## src/rtl/pengtimer_pkg.sv

```systemverilog
// Shared constants and digit type for the PengTimer clock chain.
// Used by the seconds/minutes stage and by the hour stage.
package pengtimer_pkg;

    localparam int BCD_W        = 4;
    localparam int SEC_TENS_MAX = 5;
    localparam int ONES_MAX     = 9;

    typedef logic [BCD_W-1:0] bcd_t;

endpackage

```

## src/rtl/pengtimer_bcd_mod60.sv

```systemverilog
// Two-digit BCD modulo-60 counter (00..59).
// wrap flags the 59 -> 00 step when carrying out is enabled.
module pengtimer_bcd_mod60
    import pengtimer_pkg::*;
(
    input  logic clk,
    input  logic rst,
    input  logic inc,
    input  logic carry_en,
    output bcd_t tens_o,
    output bcd_t ones_o,
    output logic wrap
);

    localparam bcd_t ONES_TOP = bcd_t'(ONES_MAX);
    localparam bcd_t TENS_TOP = bcd_t'(SEC_TENS_MAX);

    bcd_t ones_q, ones_d;
    bcd_t tens_q, tens_d;

    // next digit values; illegal digits fall back to 0 without carrying
    always_comb begin
        ones_d = ones_q;
        tens_d = tens_q;
        if (inc) begin
            if (ones_q > ONES_TOP) begin
                ones_d = '0;
            end else if (ones_q == ONES_TOP) begin
                ones_d = '0;
                if (tens_q >= TENS_TOP) begin
                    tens_d = '0;
                end else begin
                    tens_d = tens_q + 1'b1;
                end
            end else begin
                ones_d = ones_q + 1'b1;
            end
        end
    end

    assign wrap = inc & carry_en
                & (ones_q == ONES_TOP)
                & (tens_q == TENS_TOP);

    assign tens_o = tens_q;
    assign ones_o = ones_q;

    // digit registers
    always_ff @(posedge clk) begin
        if (rst) begin
            ones_q <= '0;
            tens_q <= '0;
        end else begin
            ones_q <= ones_d;
            tens_q <= tens_d;
        end
    end

endmodule

```

## src/rtl/pengtimer_min_sec.sv

```systemverilog
// Seconds/minutes stage: 1 Hz prescaler, mm:ss BCD count, hour carry.
// Optional manual set mode when PENGTIMER_TIME_SET_EN is defined.
module pengtimer_min_sec
    import pengtimer_pkg::*;
#(
    parameter int CLK_DIV = 50_000_000
) (
    input  logic clk,
    input  logic rst,
    input  logic run,
`ifdef PENGTIMER_TIME_SET_EN
    input  logic set_mode,
    input  logic inc_min,
    input  logic inc_sec,
`endif
    output bcd_t sec_q1,
    output bcd_t sec_q0,
    output bcd_t min_q1,
    output bcd_t min_q0,
    output logic sec_tick,
    output logic hour_inc
);

    localparam int DIV_W = $clog2(CLK_DIV);
    localparam logic [DIV_W-1:0] DIV_MAX = DIV_W'(CLK_DIV - 1);

    logic [DIV_W-1:0] div_q, div_d;
    logic tick;
    logic tick_q;
    logic hinc_q;
    logic setm;
    logic set_sec;
    logic set_min;
    logic carry_en;
    logic sec_inc;
    logic sec_wrap;
    logic min_inc;
    logic min_wrap;

`ifdef PENGTIMER_TIME_SET_EN
    assign setm    = set_mode;
    assign set_sec = set_mode & inc_sec;
    assign set_min = set_mode & inc_min;
`else
    assign setm    = 1'b0;
    assign set_sec = 1'b0;
    assign set_min = 1'b0;
`endif

    // prescaler next state; set mode parks it at zero
    always_comb begin
        div_d = div_q;
        tick  = 1'b0;
        if (setm) begin
            div_d = '0;
        end else if (run) begin
            if (div_q == DIV_MAX) begin
                div_d = '0;
                tick  = 1'b1;
            end else begin
                div_d = div_q + 1'b1;
            end
        end
    end

    assign carry_en = ~setm;
    assign sec_inc  = tick | set_sec;
    assign min_inc  = sec_wrap | set_min;

    pengtimer_bcd_mod60 u_sec (
        .clk      (clk),
        .rst      (rst),
        .inc      (sec_inc),
        .carry_en (carry_en),
        .tens_o   (sec_q1),
        .ones_o   (sec_q0),
        .wrap     (sec_wrap)
    );

    pengtimer_bcd_mod60 u_min (
        .clk      (clk),
        .rst      (rst),
        .inc      (min_inc),
        .carry_en (carry_en),
        .tens_o   (min_q1),
        .ones_o   (min_q0),
        .wrap     (min_wrap)
    );

    // prescaler and output pulse registers
    always_ff @(posedge clk) begin
        if (rst) begin
            div_q  <= '0;
            tick_q <= 1'b0;
            hinc_q <= 1'b0;
        end else begin
            div_q  <= div_d;
            tick_q <= tick;
            hinc_q <= min_wrap;
        end
    end

    assign sec_tick = tick_q;
    assign hour_inc = hinc_q;

endmodule

```

## config.mk

```make
export PLATFORM = ihp-sg13g2
export DESIGN_NAME = pengtimer_min_sec
export DESIGN_NICKNAME = d
export VERILOG_FILES = /design/src/rtl/pengtimer_pkg.sv /design/src/rtl/pengtimer_bcd_mod60.sv /design/src/rtl/pengtimer_min_sec.sv
export SDC_FILE = /design/constraint.sdc
export NUM_CORES = 1
export LEC_CHECK = 0
export ABC_CLOCK_PERIOD_IN_PS = 2050
export BUFFER_PORTS_ARGS = -buffer_cell sg13g2_buf_2
export CAP_MARGIN = 20
export CORE_MARGIN = 24
export CORE_UTILIZATION = 59
export DETAILED_ROUTE_END_ITERATION = 7
export PLACE_DENSITY = 0.81
export SYNTH_ARGS = -nofsm -noshare
export SYNTH_HDL_FRONTEND = slang
export SYNTH_HIERARCHICAL = 1
export SYNTH_SLANG_ARGS = --single-unit
```

## constraint.sdc

```tcl
create_clock -name clk -period 2.05 [get_ports clk]
set_input_delay 0.1025 -clock clk [delete_from_list [all_inputs] [get_ports clk]]
set_output_delay 0.1025 -clock clk [all_outputs]
set_load 0.1 [all_outputs]
```

==> out/qor.csv, run 1 <==
stage,metric,value,unit
synth,syn_area,4360,um2
cts,h-tree-depth,3,
drt,drt-initial-drc-count,179,
cts,cts_buffers,9,
global_route,grt_overflow,0,
sta,worst_slack,195,ps
cells_and_area,final_core_util,0.675,
cells_and_area,diodes,0,
sta,finalSetupViolCount,0,
cells_and_area,seq_area,2060,um2
power,swShare,0.140,
floorplanning,die_w,134,um
power,p_comb_frac,0.023,
power,cellPowerDensity,310,nW/um2
setup_path,cp_common_cell,nand4_1,
setup_path,r2r_cells,8,
global_route,gr-usage-metal4,0.000781,
setup_path,end_kind,flop,
setup_path,path_cells,nand4_1 -> nor2_1 -> and4_1 -> nand4_1 -> nor2_2 -> nand2_1 -> nor4_1 -> o21ai_1,
hold_path,worstHoldPathCells,3,
sta,fin_crit_sh,0.905,
floorplanning,die_h,134,um
global_route,grt_pass1_vias,1889,
drt,routed_wl,6580,um
setup_path,cp_slowest_cell,nand4_1,
cts,cts_setup_buffers,0,
hold_path,min_to,div_q[0],
global_route,gr-usage-metal3,0.0746,
setup_path,ff2ff_setup_slack,200,ps
cells_and_area,drive_above_1_share,0.104,
synth,yosysWarnings,5,
cells_and_area,syn_to_final_growth,10.7,%
placement,hpwl,5070,um
placement,io_buffers,18,
drt,routedWlPerCell,19.5,um
synth,synth-main-ff-cell,dfrbpq_1,
floorplanning,ioPinCount,21,
power,p_leak,160,nW
floorplanning,initial_core_util,0.610,
setup_path,crit_type,flop to flop,
floorplanning,rows,22,
cts,root_buffer,buf_4,
drt,firstDrtPassIters,5,
cells_and_area,nNetsFinal,336,
global_route,antenna_found_initial,0,
power,internal-power,1.29,mW
floorplanning,num_tap_cells,0,
floorplanning,core,7150,um2
setup_path,start_kind,flop,
cts,clk_latency,220,ps
cts,clockBufferDepth,2,
setup_path,r2r_end,u_min/tens_o[2],
synth,ys_seq_area_frac,0.472,
sta,relSlewSlack,0.867,
synth,synth_seq_cells,42,
sta,drv_fanout,0,
drt,vias_per_cell,5.70,
cells_and_area,final_common_cell,tiehi,
flow_run,drv_cap,0,
drt,ant_nets,0,
placement,gp_congestion,0.472,
cells_and_area,multi_input_area,1930,um2
global_route,grt_use_metal2,0.145,
setup_path,crit_fanout,7,
sta,tns,0,ps
sta,worstMarginPinSlew,333,ps
sta,max_freq,539,MHz
cells_and_area,fill_cells,367,
drt,drc,0,
synth,ys_types,31,
sta,timing.final.max_slew_violations,0,
sta,fin_crit,1850,ps
drt,num_vias,1922,
global_route,grt_pass1_wl,10900,um
setup_path,cp.required,2150,ps
setup_path,r2r-start,div_q[5],
global_route,grt_use_total,0.0530,
global_route,top_usage_layer,Metal2,
sta,finalHoldViolations,0,
power,ir_worst_vdd,2420,uV
synth,syn_inst,260,
global_route,grt_max_degree,9,
cts,cts_tree,built,
hold_path,hold_path.startpoint,run,
setup_path,critPathArrivalTime,1950,ps
status,run_status,completed,
cells_and_area,final_cell_mix,"44 x tiehi, 42 x dfrbpq_1, 29 x nor2_1",
cts,path_clk_slew,40,ps
setup_path,cpPeakStageDelay,270,ps
power,p_sw,210,uW
sta,rsz0062_at_grt,false,
power,seqPwrFrac,0.744,
floorplanning,fp.dieArea,17900,um2
synth,avgSynthCellArea,16.8,um2
power,clkPwrFrac,0.234,
hold_path,hold_class,primary input to flop,
placement,pre_cts_slack,157,ps
cts,cts_sinks,42,
sta,clock_skew,4.40,ps
[flip-flops by register name, summed over array words and instances, names as in the netlist]
signal and cells:
div_q 26, u_min/ones_o 4, u_sec/ones_o 4, u_min/tens_o 3, u_sec/tens_o 3, hour_inc 1, sec_tick 1
[cell type report]
class	instances	share of cell area
clock buffer	9	0.0271
clock inverter	6	0.00677
inverter	10	0.0113
multi-input combinational	189	0.400
sequential	42	0.427
tie	46	0.0692
timing repair buffer	35	0.0594
[per-stage QoR]
stage,area (um2),power [mW],instances,hold slack (ps)
4_1_cts,4820,1.51,337,89.6
6_report,4820,1.50,337,100
5_1_grt,4820,1.54,337,95.9
2_1_floorplan,4650,1.15,301,155
3_5_place_dp,4660,1.16,322,324
3_3_place_gp,4660,1.16,322,318
[what timing repair did]
item | CTS | global route
resized for setup | 0 | 1
endpoints found under the hold margin | 0 | 0
setup endpoints to repair | 0 | 2
hold buffers | 0 | 0
[cells in the mapped netlist, types with 3 or more instances]
master / number / share of area
nand2b_1: 3 / 0.0062
nand4_1: 22 / 0.055
nor3_1: 10 / 0.021
dfrbpq_1: 42 / 0.47
tiehi: 3 / 0.0050
a21oi_1: 11 / 0.023
nand3b_1: 3 / 0.0087
inv_1: 10 / 0.012
and4_1: 5 / 0.017
o21ai_1: 16 / 0.033
or3_1: 3 / 0.0087
and2_1: 8 / 0.017
buf_16: 4 / 0.042
xor2_1: 17 / 0.057
nor2_1: 30 / 0.050
nand2_1: 22 / 0.037
buf_4: 4 / 0.013
nand3_1: 9 / 0.019
nor4_1: 5 / 0.012
xnor2_1: 6 / 0.020
nor2b_1: 6 / 0.012
buf_1: 5 / 0.0083
[power by group through the flow]
stage | clock network, mW | registers, mW | logic [mW]
6_report | 0.349 | 1.11 | 0.0341
3_5_place_dp | 0 | 1.13 | 0.0326
5_1_grt | 0.395 | 1.11 | 0.0383
2_1_floorplan | 0 | 1.13 | 0.0261
3_3_place_gp | 0 | 1.13 | 0.0322
4_1_cts | 0.361 | 1.11 | 0.0329
[critical path, delay by kind of cell (launching register included)]
kind	cells	cell delay [ps]
simple gates	7	1410
flops	1	230
compound gates	1	100
[worst max-delay path by stage]
stage	start	to	cells after the start
finish	div_q[5]	u_min/tens_o[2]	8
global route	div_q[5]	u_min/tens_o[2]	8
CTS	div_q[5]	u_min/tens_o[2]	8
detailed placement	div_q[5]	u_min/tens_o[2]	8
global placement	div_q[5]	u_min/ones_o[1]	8
floorplan	div_q[5]	u_min/ones_o[1]	8
[layer usage]
layer / vias to the layer above / wire length (um)
Metal1: 1037 / -
Metal2: 829 / 3590
Metal3: 56 / 2690
Metal4: 0 / 304
Metal5: - / 0
[cells by family after synthesis]
family,synth area share
buf+inv,0.0779
xor+xnor,0.0766
compound gates,0.0612
flops,0.472
simple gates,0.295
other cells,0.00833
mux,0.00833
Note: power is estimated with default switching activity, not from simulation.
==> run 2, diff against run 1 <==
Settings changed: ABC_CLOCK_PERIOD_IN_PS 2050 to 1800.
Clock period 2.05 ns to 1.8 ns, I/O delays scaled along.
==> run 2 against run 1 <==
- critical path depth is the same
- non-clock buffer count grew 7
- core utilization grew 0.71 points
- register-to-register slack lost 20 ps
- clock-buffer cell count is the same
- total power grew 14%
- via count grew 0.52%
- setup slack lost 18 ps
- combinational power grew 17%
- cell area grew 1.1%
- clock skew shrank 0.77 ps
- critical path type unchanged
- largest cell class unchanged
==> out/qor.csv, run 2 (synthesis gave the netlist of run 1 again) <==
stage,metric,value,unit,change
placement,dpl.cell_count,325,,+0.93%
drt,vias_per_cell,5.62,,-1.5%
global_route,grt_overflow,0,,unchanged
floorplanning,ioPinCount,21,,unchanged
power,cellPowerDensity,350,nW/um2,+13%
cells_and_area,final_core_util,0.682,,+0.00711
setup_path,crit_fanout,6,,-1
cts,path_clk_slew,40,ps,about the same
cells_and_area,layoutNonFillerInstCount,344,,+2.1%
power,ir_worst_vdd,3430,uV,+42%
cts,cts_hold_buf,0,,unchanged
global_route,gr-usage-metal4,0,,-0.000781
setup_path,start_kind,flop,,
global_route,top_usage_layer,Metal2,,
drt,dr_wl_metal3,2700,um,+0.37%
setup_path,crit_path_start,div_q[14],,
sta,relSlewSlack,0.865,,-0.00196
global_route,grt_use_total,0.0553,,+0.00233
cells_and_area,drive_above_1_share,0.102,,-0.00211
floorplanning,core,7150,um2,unchanged
floorplanning,fp.dieArea,17900,um2,unchanged
flow_run,drv_cap,0,,unchanged
placement,gp_congestion,0.472,,+0.15%
drt,num_vias,1932,,+0.52%
drt,drc,0,,unchanged
cts,clockBufferDepth,2,,unchanged
global_route,antenna_found_initial,0,,unchanged
cells_and_area,largest_register_ffs,26,,unchanged
cts,clk_latency,220,ps,about the same
setup_path,end_kind,flop,,
drt,ant_nets,0,,unchanged
drt,firstDrtPassIters,4,,-1
drt,wl_metal4,252,um,-17%
sta,rsz0062_at_grt,false,,
cts,h-tree-depth,3,,unchanged
placement,placedInstanceArea,4680,um2,+0.47%
placement,hpwl,5170,um,+1.8%
cells_and_area,final_cell_mix,"44 x tiehi, 42 x dfrbpq_1, 29 x nor2_1",,
cells_and_area,regMostFlops,div_q,,
setup_path,cp_common_cell,nand4_1,,
status,run_status,completed,,
sta,finalHoldViolations,0,,unchanged
hold_path,hold_class,primary input to flop,,
sta,worst_slack,177,ps,-18.3 ps
hold_path,hold_path.startpoint,rst,,
setup_path,r2r-start,div_q[14],,
drt,routedWlPerCell,19.5,um,-0.20%
cts,cts_buffers,9,,unchanged
cells_and_area,final_area,4870,um2,+1.1%
sta,timing.final.max_slew_violations,0,,unchanged
global_route,grt_pass1_vias,1894,,+0.26%
cts,cts_sinks,42,,unchanged
cells_and_area,final_common_cell,tiehi,,
sta,worstMarginPinSlew,338,ps,+4.90 ps
global_route,grt_pass1_wl,11200,um,+2.6%
sta,fin_crit,1620,ps,-232 ps
sta,fin_crit_sh,0.902,,-0.00308
placement,io_buffers,18,,unchanged
cts,root_buffer,buf_4,,
drt,drt-initial-drc-count,162,,-9.5%
floorplanning,rows,22,,unchanged
setup_path,cp.required,1900,ps,-250 ps
setup_path,crit_type,flop to flop,,
setup_path,cp_slowest_cell,dfrbpq_1,,
sta,tns,0,ps,unchanged
sta,max_freq,616,MHz,+14%
setup_path,cpPeakStageDelay,230,ps,-40 ps
global_route,grt_max_degree,9,,unchanged
floorplanning,die_h,134,um,unchanged
sta,finalSetupViolCount,0,,unchanged
cells_and_area,diodes,0,,unchanged
cells_and_area,syn_to_final_growth,11.9,%,
placement,pre_cts_slack,-20.5,ps,-178 ps
floorplanning,initial_core_util,0.610,,unchanged
setup_path,critPathArrivalTime,1720,ps,-230 ps
sta,clock_skew,3.63,ps,-0.771 ps
cts,cts_tree,built,,
global_route,grt_use_metal2,0.154,,+0.00860
setup_path,path_cells,nand4_1 -> nor3_1 -> and4_1 -> nand4_1 -> nor2_2 -> inv_1 -> or4_1 -> a21oi_1,,
floorplanning,die_w,134,um,unchanged
drt,routed_wl,6710,um,+1.9%
global_route,gr-usage-metal3,0.0768,,+0.00219
sta,drv_fanout,0,,unchanged
drt,metal2_length,3750,um,+4.6%
power,p_leak,158,nW,-1.2%
cells_and_area,nNetsFinal,343,,+2.1%
floorplanning,num_tap_cells,0,,unchanged
## run 2: cell types whose count changed in the layout (fill, tap and decap cells not counted), sizes merged
cell / before / now
buf: 44 / 51
## run 2: power by group
group / switching (mW) / total, mW / internal [mW]
Combinational: 0.0327 / 0.0398 / 0.00708
Sequential: 0.00268 / 1.27 / 1.26
Clock: 0.205 / 0.398 / 0.193
## run 2: final cells by class
| class | instances | area, um2 |
|---|---|---|
| fillers | 367 | 2270 |
| flip-flops and latches | 42 | 2060 |
| multi-input cells | 189 | 1930 |
| repair buffers | 42 | 337 |
| tie cells | 46 | 334 |
| clock buffers | 9 | 131 |
| inverters | 10 | 54.4 |
| clock inverters | 6 | 32.7 |
## run 2: through the flow
step | hold slack [ps] | total power, mW
floorplan | 143 | 1.31
CTS | 30.7 | 1.72
global route | 21.1 | 1.77
global placement | 249 | 1.32
detailed placement | 276 | 1.32
finish | 37.8 | 1.71
## run 2: final timing paths
check	end	slack, ps	cells after the start
min reg2reg	div_q[2]	340	2
max reg2reg	u_min/ones_o[2]	180	8
min	hour_inc	40	2
max	u_min/ones_o[2]	180	8
## run 2: worst max-delay path, delay by kind of cell (launching register included)
| family | cells | cell delay, ps |
|---|---|---|
| DFF | 1 | 230 |
| buffers and inverters | 1 | 110 |
| and+or+nand+nor | 6 | 1080 |
| AOI/OAI and AO/OA | 1 | 70 |
## run 2: repair_timing
action | 4_1_cts | 5_1_grt
setup buffers | 0 | 4
pin swaps | 0 | 3
setup endpoints to repair | 1 | 6
resized for setup | 1 | 0
## run 2: layer usage
metal | vias to the layer above | part of all wire
Metal5 | - | 0
Metal4 | 0 | 0.038
Metal3 | 46 | 0.40
Metal2 | 839 | 0.56
Metal1 | 1047 | -
==> run 3, diff against run 2 <==
Settings changed: CTS_BUF_LIST from default to sg13g2_buf_2.
==> run 3 against run 2 <==
- total power fell by 5.7%
- global-route usage fell by 0.074 points
- routed wire length fell by 0.25%
- first-iteration DRC count rose by 30%
- sequential share of layout area rose by 0.27 points
- fmax fell by 1.7%
- clock skew rose by 5.6 ps
- highest routed layer is now Metal5
- register-to-register slack got worse by 30 ps
- non-clock buffer count rose by 1
- final cell count rose by 0.29%
- critical path type unchanged
- combinational power rose by 3%
- critical path depth rose by 1
==> out/qor.csv, run 3 (synthesis gave the netlist of run 1 again) <==
stage,metric,value,unit,change
floorplanning,rows,22,,unchanged
global_route,grt_pass1_wl,11200,um,about the same
drt,ant_nets,0,,unchanged
floorplanning,core,7150,um2,unchanged
drt,dr_wl_metal3,2700,um,unchanged
power,swShare,0.145,,+0.00468
drt,num_vias,1968,,+1.9%
cts,clk_latency,250,ps,+30 ps
power,cellPowerDensity,332,nW/um2,-5.1%
cells_and_area,drive_above_1_share,0.104,,+0.00260
power,seqPwrFrac,0.783,,+0.040
drt,highest_layer,Metal5,,
drt,drc,0,,unchanged
cells_and_area,regMostFlops,div_q,,
sta,worst_slack,149,ps,-28.0 ps
global_route,grt_overflow,0,,unchanged
sta,hold_slack,58.2,ps,+20.4 ps
flow_run,drv_cap,0,,unchanged
setup_path,crit_type,flop to flop,,
cells_and_area,syn_to_final_growth,11.2,%,
setup_path,end_kind,flop,,
placement,gp_congestion,0.472,,unchanged
cts,path_clk_slew,60,ps,+20 ps
sta,relSlewSlack,0.871,,+0.00569
cts,cts_sinks,42,,unchanged
drt,vias_per_cell,5.70,,+1.6%
status,run_status,completed,,
placement,pre_cts_slack,-20.5,ps,unchanged
cts,clockBufferDepth,2,,unchanged
sta,clock_skew,9.26,ps,+5.63 ps
floorplanning,ioPinCount,21,,unchanged
floorplanning,die_h,134,um,unchanged
sta,fin_crit,1650,ps,+28.0 ps
power,internal-power,1.37,mW,-6.3%
cts,cts_buffers,9,,unchanged
cells_and_area,final_common_cell,tiehi,,
power,clkPwrFrac,0.191,,-0.043
placement,hpwl,5170,um,unchanged
drt,metal2_length,3630,um,-3.2%
hold_path,hold_class,primary input to flop,,
placement,io_buffers,18,,unchanged
cells_and_area,largest_register_ffs,26,,unchanged
power,p_comb_frac,0.026,,+0.003
power,ir_worst_vdd,2760,uV,-19%
sta,tns,0,ps,unchanged
global_route,grt_use_total,0.0546,,-0.000737
sta,finalSetupViolCount,0,,unchanged
global_route,antenna_found_initial,0,,unchanged
sta,worstMarginPinSlew,324,ps,-14.3 ps
floorplanning,die_w,134,um,unchanged
global_route,grt_max_degree,9,,unchanged
sta,fin_crit_sh,0.917,,+0.0155
cells_and_area,diodes,0,,unchanged
sta,finalHoldViolations,0,,unchanged
floorplanning,initial_core_util,0.610,,unchanged
setup_path,start_kind,flop,,
power,p_sw,234,uW,-2.6%
setup_path,critPathArrivalTime,1770,ps,+50 ps
cts,root_buffer,buf_2,,
cts,cts_tree,built,,
drt,routedWlPerCell,19.4,um,-0.54%
cells_and_area,final_cell_mix,"44 x tiehi, 42 x dfrbpq_1, 29 x nor2_1",,
sta,drv_fanout,0,,unchanged
setup_path,cp.required,1920,ps,+20 ps
global_route,grt_pass1_vias,1894,,unchanged
setup_path,crit_fanout,4,,-2
power,p_leak,161,nW,+1.9%
sta,max_freq,606,MHz,-1.7%
floorplanning,num_tap_cells,0,,unchanged
drt,wl_metal4,315,um,+25%
floorplanning,fp.dieArea,17900,um2,unchanged
drt,drt-initial-drc-count,211,,+30%
sta,timing.final.max_slew_violations,0,,unchanged
cts,h-tree-depth,3,,unchanged
drt,routed_wl,6690,um,-0.25%
cells_and_area,nNetsFinal,344,,+0.29%
drt,firstDrtPassIters,4,,unchanged
## run 3: changes by cell type in the layout (fill, tap and decap cells not counted), sizes merged
cell         before  now
dlygate4sd3       0    1
## run 3: final cells by class
type | count | area [um2]
clock inverter | 6 | 32.7
clock buffer | 9 | 81.6
sequential | 42 | 2060
fill | 361 | 2300
inverter | 10 | 54.4
multi-input combinational | 189 | 1930
timing repair buffer | 43 | 356
tie | 46 | 334
## run 3: timing repair
item                                   4_1_cts  5_1_grt
endpoints found under the hold margin        0        1
hold buffers                                 0        1
setup buffers                                0        4
resized for setup                            1        0
pin swaps                                    0        2
setup endpoints to repair                    2        7
## run 3: power by group through the flow
stage	logic, mW	registers, mW	clock network, mW
3_3_place_gp	0.0371	1.28	0
5_1_grt	0.0466	1.25	0.363
2_1_floorplan	0.0297	1.28	0
6_report	0.0411	1.26	0.307
4_1_cts	0.0375	1.26	0.319
3_5_place_dp	0.0374	1.28	0
## run 3: path summary, 6_finish.rpt
check / start / endpoint / slack (ps) / cells past startpoint
worst max register to register: div_q[14] / hour_inc / 150 / 9
worst min register to register: div_q[2] / div_q[2] / 340 / 2
worst max-delay path: div_q[14] / hour_inc / 150 / 9
worst min-delay path: run / div_q[0] / 60 / 3
## run 3: through the flow
stage | std cells | instance area [um2] | total power [mW] | utilization
2_1_floorplan | 301 | 4650 | 1.31 | -
3_3_place_gp | 325 | 4680 | 1.32 | 0.655
3_5_place_dp | 325 | 4680 | 1.32 | 0.655
4_1_cts | 340 | 4800 | 1.61 | 0.671
5_1_grt | 345 | 4840 | 1.66 | 0.678
6_report | 345 | 4840 | 1.61 | 0.678
## run 3: per-layer routing
| metal | GRT usage | up-vias |
|---|---|---|
| Metal2 | 0.151 | 860 |
| Metal1 | - | 1050 |
| Metal3 | 0.0764 | 56 |
| Metal5 | 0 | - |
| Metal4 | 0 | 2 |
## run 3: worst max-delay path, cell delays in order (launching register included)
cell,delay (ps)
dfrbpq_1,230
nand4_1,190
nor3_1,160
and4_1,220
nand4_1,150
nor2_2,100
buf_1,90
nand4_1,160
nor2_1,100
nor2b_1,120
